`src/rtl/cmp_disp_pkg.sv`:
```
// Shared constants for the scanned compare-result display.
// Latency: n/a (constants only).
// Backpressure: n/a.
package cmp_disp_pkg;

  // Active-low segment patterns, bit order {g,f,e,d,c,b,a}
  localparam logic [6:0] SEG_BLANK = 7'b1111111;
  localparam logic [6:0] SEG_DASH  = 7'b0111111;
  localparam logic [6:0] SEG_G     = 7'b1000010;
  localparam logic [6:0] SEG_E     = 7'b0000110;
  localparam logic [6:0] SEG_L     = 7'b1000111;

  // One-hot compare codes {greater, equal, less}
  localparam logic [2:0] GEL_GT = 3'b100;
  localparam logic [2:0] GEL_EQ = 3'b010;
  localparam logic [2:0] GEL_LT = 3'b001;

  // Digit positions on the eight-digit strip
  typedef logic [2:0] dig_idx_t;
  localparam dig_idx_t DIG_A_HI = 3'd7;
  localparam dig_idx_t DIG_A_LO = 3'd6;
  localparam dig_idx_t DIG_B_HI = 3'd3;
  localparam dig_idx_t DIG_B_LO = 3'd2;
  localparam dig_idx_t DIG_SYM  = 3'd0;

endpackage

```
`src/rtl/cmp_scan_display_if.sv`:
```
// Bundle of capture inputs and display pins.
// Latency: n/a (wiring only).
// Backpressure: none; load is a plain strobe.
interface cmp_scan_display_if;
  logic       load;
  logic [6:0] a;
  logic [6:0] b;
  logic [2:0] gel;
  logic [7:0] anode;
  logic [6:0] seg;
  logic       dp;

  modport master (output load, a, b, gel, input anode, seg, dp);
  modport slave  (input load, a, b, gel, output anode, seg, dp);
endinterface

```
`src/rtl/cmp_scan_display_hex_to_seg.sv`:
```
// Combinational 4-bit hex digit to active-low 7-segment pattern.
// Latency: 0 cycles (pure logic).
// Backpressure: none.
module hex_to_seg (
  input  logic [3:0] i_nib,
  output logic [6:0] o_seg
);

  // Lookup table, {g,f,e,d,c,b,a} active-low
  always_comb begin
    o_seg = 7'b1111111;
    case (i_nib)
      4'h0: o_seg = 7'b1000000;
      4'h1: o_seg = 7'b1111001;
      4'h2: o_seg = 7'b0100100;
      4'h3: o_seg = 7'b0110000;
      4'h4: o_seg = 7'b0011001;
      4'h5: o_seg = 7'b0010010;
      4'h6: o_seg = 7'b0000010;
      4'h7: o_seg = 7'b1111000;
      4'h8: o_seg = 7'b0000000;
      4'h9: o_seg = 7'b0010000;
      4'hA: o_seg = 7'b0001000;
      4'hB: o_seg = 7'b0000011;
      4'hC: o_seg = 7'b1000110;
      4'hD: o_seg = 7'b0100001;
      4'hE: o_seg = 7'b0000110;
      4'hF: o_seg = 7'b0001110;
      default: o_seg = 7'b1111111;
    endcase
  end

endmodule

```
`src/rtl/cmp_scan_display.sv`:
```
// Scanned eight-digit driver showing a, b in hex and the G/E/L compare symbol.
// Latency: 1 cycle from digit index or captured data to anode/seg pins.
// Backpressure: none; every load strobe is captured, last one wins.
module cmp_scan_display
  import cmp_disp_pkg::*;
#(
  parameter int unsigned REFRESH_DIV = 100000,
  parameter int unsigned BLINK_DIV   = 50000000
) (
  input  logic              clk,
  input  logic              rst_n,
  cmp_scan_display_if.slave bus
);

  localparam int PW = (REFRESH_DIV > 1) ? $clog2(REFRESH_DIV) : 1;
  localparam int BW = (BLINK_DIV > 1) ? $clog2(BLINK_DIV) : 1;
  localparam logic [PW-1:0] PRE_LAST = PW'(REFRESH_DIV - 1);
  localparam logic [BW-1:0] BLK_LAST = BW'(BLINK_DIV - 1);

  logic [PW-1:0] r_pre;
  dig_idx_t      r_idx;
  logic [BW-1:0] r_blk;
  logic          r_phase;
  logic [6:0]    r_a;
  logic [6:0]    r_b;
  logic [2:0]    r_gel;
  logic [7:0]    r_anode;
  logic [6:0]    r_seg;

  logic [3:0]    w_nib;
  logic [6:0]    w_hex;
  logic [6:0]    w_sym;
  logic [6:0]    w_seg_nxt;

  // Digit dwell prescaler; advances the scan index on terminal count
  always_ff @(posedge clk or negedge rst_n) begin
    if (!rst_n) begin
      r_pre <= '0;
      r_idx <= '0;
    end else if (r_pre == PRE_LAST) begin
      r_pre <= '0;
      r_idx <= r_idx + 3'd1;
    end else begin
      r_pre <= r_pre + PW'(1);
    end
  end

  // Free-running blink timebase; phase flips each half-period
  always_ff @(posedge clk or negedge rst_n) begin
    if (!rst_n) begin
      r_blk   <= '0;
      r_phase <= 1'b0;
    end else if (r_blk == BLK_LAST) begin
      r_blk   <= '0;
      r_phase <= ~r_phase;
    end else begin
      r_blk <= r_blk + BW'(1);
    end
  end

  // Operand and compare-code capture on the load strobe
  always_ff @(posedge clk or negedge rst_n) begin
    if (!rst_n) begin
      r_a   <= '0;
      r_b   <= '0;
      r_gel <= '0;
    end else if (bus.load) begin
      r_a   <= bus.a;
      r_b   <= bus.b;
      r_gel <= bus.gel;
    end
  end

  // Pick the nibble feeding the single hex decoder for the lit digit
  always_comb begin
    w_nib = 4'h0;
    case (r_idx)
      DIG_A_HI: w_nib = {1'b0, r_a[6:4]};
      DIG_A_LO: w_nib = r_a[3:0];
      DIG_B_HI: w_nib = {1'b0, r_b[6:4]};
      DIG_B_LO: w_nib = r_b[3:0];
      default:  w_nib = 4'h0;
    endcase
  end

  hex_to_seg u_hex (
    .i_nib (w_nib),
    .o_seg (w_hex)
  );

  // Compare symbol; equal blinks dark on the odd blink phase
  always_comb begin
    w_sym = SEG_DASH;
    case (r_gel)
      GEL_GT:  w_sym = SEG_G;
      GEL_EQ:  w_sym = r_phase ? SEG_BLANK : SEG_E;
      GEL_LT:  w_sym = SEG_L;
      default: w_sym = SEG_DASH;
    endcase
  end

  // Segment content for the current digit; unused positions stay blank
  always_comb begin
    w_seg_nxt = SEG_BLANK;
    case (r_idx)
      DIG_SYM:                               w_seg_nxt = w_sym;
      DIG_A_HI, DIG_A_LO, DIG_B_HI, DIG_B_LO: w_seg_nxt = w_hex;
      default:                               w_seg_nxt = SEG_BLANK;
    endcase
  end

  // Anode and segments registered together so they switch on one edge
  always_ff @(posedge clk or negedge rst_n) begin
    if (!rst_n) begin
      r_anode <= 8'hFF;
      r_seg   <= SEG_BLANK;
    end else begin
      r_anode <= ~(8'd1 << r_idx);
      r_seg   <= w_seg_nxt;
    end
  end

  assign bus.anode = r_anode;
  assign bus.seg   = r_seg;
  assign bus.dp    = 1'b1;

endmodule
```
`src/flat_wrapper.sv`:
```
// flat-port wrapper written by rule: the top's interface ports become plain ports
module cmp_scan_display_flat import cmp_disp_pkg::*;
#(
  parameter int unsigned REFRESH_DIV = 100000,
  parameter int unsigned BLINK_DIV   = 50000000
)
  (clk, rst_n, bus_load, bus_a, bus_b, bus_gel, bus_anode, bus_seg, bus_dp);
  cmp_scan_display_if bus_i ();
  input  logic clk;
  input  logic rst_n;
  input wire logic [$bits(bus_i.load)-1:0] bus_load;
  input wire logic [$bits(bus_i.a)-1:0] bus_a;
  input wire logic [$bits(bus_i.b)-1:0] bus_b;
  input wire logic [$bits(bus_i.gel)-1:0] bus_gel;
  output wire logic [$bits(bus_i.anode)-1:0] bus_anode;
  output wire logic [$bits(bus_i.seg)-1:0] bus_seg;
  output wire logic [$bits(bus_i.dp)-1:0] bus_dp;
  assign bus_i.load = bus_load;
  assign bus_i.a = bus_a;
  assign bus_i.b = bus_b;
  assign bus_i.gel = bus_gel;
  assign bus_anode = bus_i.anode;
  assign bus_seg = bus_i.seg;
  assign bus_dp = bus_i.dp;
  cmp_scan_display #(.REFRESH_DIV(REFRESH_DIV), .BLINK_DIV(BLINK_DIV)) u_core (.clk(clk), .rst_n(rst_n), .bus(bus_i));
endmodule
```
`config.mk`:
```
export PLATFORM = asap7
export DESIGN_NAME = cmp_scan_display_flat
export DESIGN_NICKNAME = d
export VERILOG_FILES = /design/src/rtl/cmp_disp_pkg.sv /design/src/rtl/cmp_scan_display_if.sv /design/src/rtl/cmp_scan_display_hex_to_seg.sv /design/src/rtl/cmp_scan_display.sv /design/src/flat_wrapper.sv
export SDC_FILE = /design/constraint.sdc
export NUM_CORES = 1
export LEC_CHECK = 0
export ABC_AREA = 1
export BUFFER_PORTS_ARGS = -buffer_cell BUFx3_ASAP7_75t_R
export CAP_MARGIN = 20
export CORE_UTILIZATION = 55
export CORNER = WC
export DETAILED_ROUTE_END_ITERATION = 7
export PLACE_DENSITY = 0.83
export SYNTH_ARGS = -nofsm -noshare
export SYNTH_HDL_FRONTEND = slang
export SYNTH_SLANG_ARGS = --single-unit
export TNS_END_PERCENT = 10
```
`constraint.sdc`:
```
# times in ps, capacitances in fF
create_clock -name clk -period 1035 [get_ports clk]
set_input_delay 103.5 -clock clk [delete_from_list [all_inputs] [get_ports clk]]
set_output_delay 103.5 -clock clk [all_outputs]
set_load 1 [all_outputs]
```
==> key figures <==
Critical path
  – Startpoint Class: register
  – CP Capture Type: register
  – Worst Setup SP: u_core.r_idx[2]
  – Crit path required time: 1097 ps
  – Critical path, cell by cell: INVx2 > NAND3x1 > INVx1 > NOR2x1 > NAND2x2 > NAND2x1 > AND3x1 > OR2x2
  – Crit-path max FO: 12
  – Reg-to-reg slack, setup: 474 ps
  – Max stage delay cell, worst path: DFFASRHQNx1
  – FF-to-FF path depth: 8
  – Worst r2r src: u_core.r_idx[2]
  – CP Data Arrival Time: 623 ps
  – Setup CP Type: reg2reg
  – Crit-path max cell delay: 188 ps
  – R2r endpoint: u_core.bus.seg[1]

Clock network
  – CTS Root Cell: BUFx4
  – Cts hold-fix bufs: 0
  – Worst-Skew Late Latency: 93 ps
  – Clk sinks: 79
  – Post-CTS Setup Bufs: 0
  – H-tree levels: 3
  – Cts repair resizes: 0
  – Total CTS buffers: 9
  – Clock buffer depth: 2
  – Clock transition at the registers of the reported paths: 39 ps
  – CTS tree: built

Route
  – Drt drc: 0
  – Post-route ant nets: 0
  – Total Wirelength: 993 um
  – M4 wire length: 63 um
  – Initial DRT Pass Iterations: 3
  – Via density per instance: 6.09
  – M3 wire len: 533 um
  – Routed M2 length: 359 um
  – Initial DRC count: 154
  – WL per Instance: 1.50 um
  – Routed via count: 4025

Place
  – Dpl ws: 483 ps
  – Port buffer count: 34
  – Final HPWL DP: 778 um
  – Placement Cell Area: 73.6 um2
  – Placed Cells incl. Taps: 645
  – Gpl congestion: 0.520

Floorplanning
  – Initial Util: 56.0%
  – Die Area: 167 um2
  – Die Span X: 12.9 um
  – Die height: 12.9 um
  – Core ar.: 117 um2
  – Row count: 40
  – Io pins: 36

STA
  – Final Setup Violations: 0
  – Worst hold slack: 19.3 ps
  – Post-route minimum period: 561 ps
  – Worst slew pin tran: 232 ps
  – Setup TNS: 0 ps
  – Final hold violations: 0
  – Worst setup margin: 474 ps
  – Fin. max-slew vios: 0
  – RSZ-0062 raised after global routing: no
  – Max Fclk: 1.78 GHz
  – Final period utilization: 54.2%
  – Slew HR: 27.4%
  – Clk_skew: 7.00 ps

Pwr
  – Total power: 0.106 mW
  – Power Density: 1400 nW/um2
  – Leakage: 769 nW
  – Max IR drop VDD: 0.834 mV

Global route
  – GRT overflow: 0
  – Global-route wire length before repair: 1740 um
  – GRT Overall Usage: 7.94%
  – Pin count of the biggest net entering global routing: 58
  – Vias in the first global route: 3946

Layout
  – Layout cell share with drive strength beyond 1: 22.5%
  – Layout Nets: 596
  – Utilization after layout: 64.1%
  – Layout Cells excl Fill: 661
  – Area grow syn2layout: 14.5%
  – Finished Cell Area: 75.1 um2
  – Diodes inserted: 0

Synth
  – Netlist cell types: 30
  – Post-Syn Instances: 461
  – Synth area leaders: DFFASRHQNx1 (46%), NOR2x1 (7.7%), NAND2x1 (5.7%)
  – Top post-synthesis cells by count: DFFASRHQNx1 (79), INVx1 (68), NOR2x1 (58), NAND2x1 (43), AND3x1 (31)
  – FF+latch count, synth: 79
  – Syn_area_per_cell: 0.142 um2
  – Syn Std Cell Area: 65.6 um2
  – Synth top area share: 45.6%
  – Main flop type after synthesis: DFFASRHQNx1
  – Synth warn: 1
  – Register area share after synthesis: 45.6%
  – Async set-reset flop share out of synthesis: 100%
  – Largest area contributor in the netlist: DFFASRHQNx1
  – Most frequent cell after synthesis: DFFASRHQNx1

Flow run
  – Max-Cap Viols: 0

Hold path
  – Hold Crit Class: in2async

Outcome
  – Outcome: completed
-- final cells by class --
| type | instances | area [um2] |
|---|---|---|
| clock buffers | 11 | 1.17 |
| clock inverters | 5 | 0.394 |
| fillers | 591 | 42.1 |
| inverters | 74 | 3.41 |
| multi-input cells | 297 | 31.3 |
| flip-flops and latches | 79 | 29.9 |
| well taps | 80 | 2.33 |
| tie cells | 80 | 3.50 |
| repair buffers | 35 | 3.09 |
-- worst max-delay path by stage --
| stage | to | slack [ps] | cells past startpoint |
|---|---|---|---|
| 2_1_floorplan | u_core.r_blk[18] | 615 | 8 |
| 6_report | u_core.bus.seg[1] | 474 | 8 |
| 5_1_grt | u_core.bus.seg[1] | 457 | 8 |
| 3_3_place_gp | u_core.bus.seg[1] | 497 | 8 |
| 4_1_cts | u_core.bus.seg[1] | 475 | 8 |
| 3_5_place_dp | u_core.bus.seg[1] | 483 | 8 |
-- sequential cells by signal, indices dropped and copies added, names as in the netlist --
signal            cells
u_core.r_idx          3
u_core.bus.seg        7
u_core.bus.anode      8
u_core.r_pre         17
u_core.r_phase        1
u_core.r_gel          3
u_core.r_blk         26
u_core.r_b            7
u_core.r_a            7
-- worst max-delay path, delay by kind of cell, from the launching register on --
family | cells | cell delay [ps]
buf+inv | 2 | 118
flops | 1 | 188
simple gates | 6 | 223
-- layer usage --
| metal | global-route usage, % | part of all wire (%) |
|---|---|---|
| M6 | 0 | 0 |
| M5 | 3.45 | 3.7 |
| M2 | 16.8 | 36 |
| M3 | 17.0 | 54 |
| M7 | 0 | 0 |
| M4 | 1.54 | 6.3 |
-- report_power, final --
group / internal, mW / switching (mW) / total, mW / leakage (nW)
logic: 0.00484 / 0.00660 / 0.0120 / 569
clock network: 0.0173 / 0.0242 / 0.0415 / 25.1
registers: 0.0502 / 0.00161 / 0.0520 / 175
total: 0.0724 / 0.0324 / 0.106 / 769
-- cells in the final DEF (no fill, tap or decap), drive strengths merged --
master	n
OR4	3
OA21	6
AND4	2
BUF	46
NAND3	15
NOR3	5
AOI22	1
AOI21	5
NOR2	66
OR2	6
DFFASRHQN	79
AND2	22
XNOR2	1
NAND2	51
OR3	8
OAI21	20
AND3	31
AO21	28
XOR2	22
INV	79
AND5	4
TIEHI	80
OAI22	1
-- kinds of logic after synthesis --
logic type / count (synthesis) / synth area share (%)
buffers and inverters: 84 / 6.58
AO/OA/AOI/OAI: 61 / 9.56
flip-flops: 79 / 45.6
other: 1 / 0.0667
XOR/XNOR: 23 / 5.62
AND/OR/NAND/NOR: 213 / 32.5
Note: power is estimated with default switching activity, not from simulation.
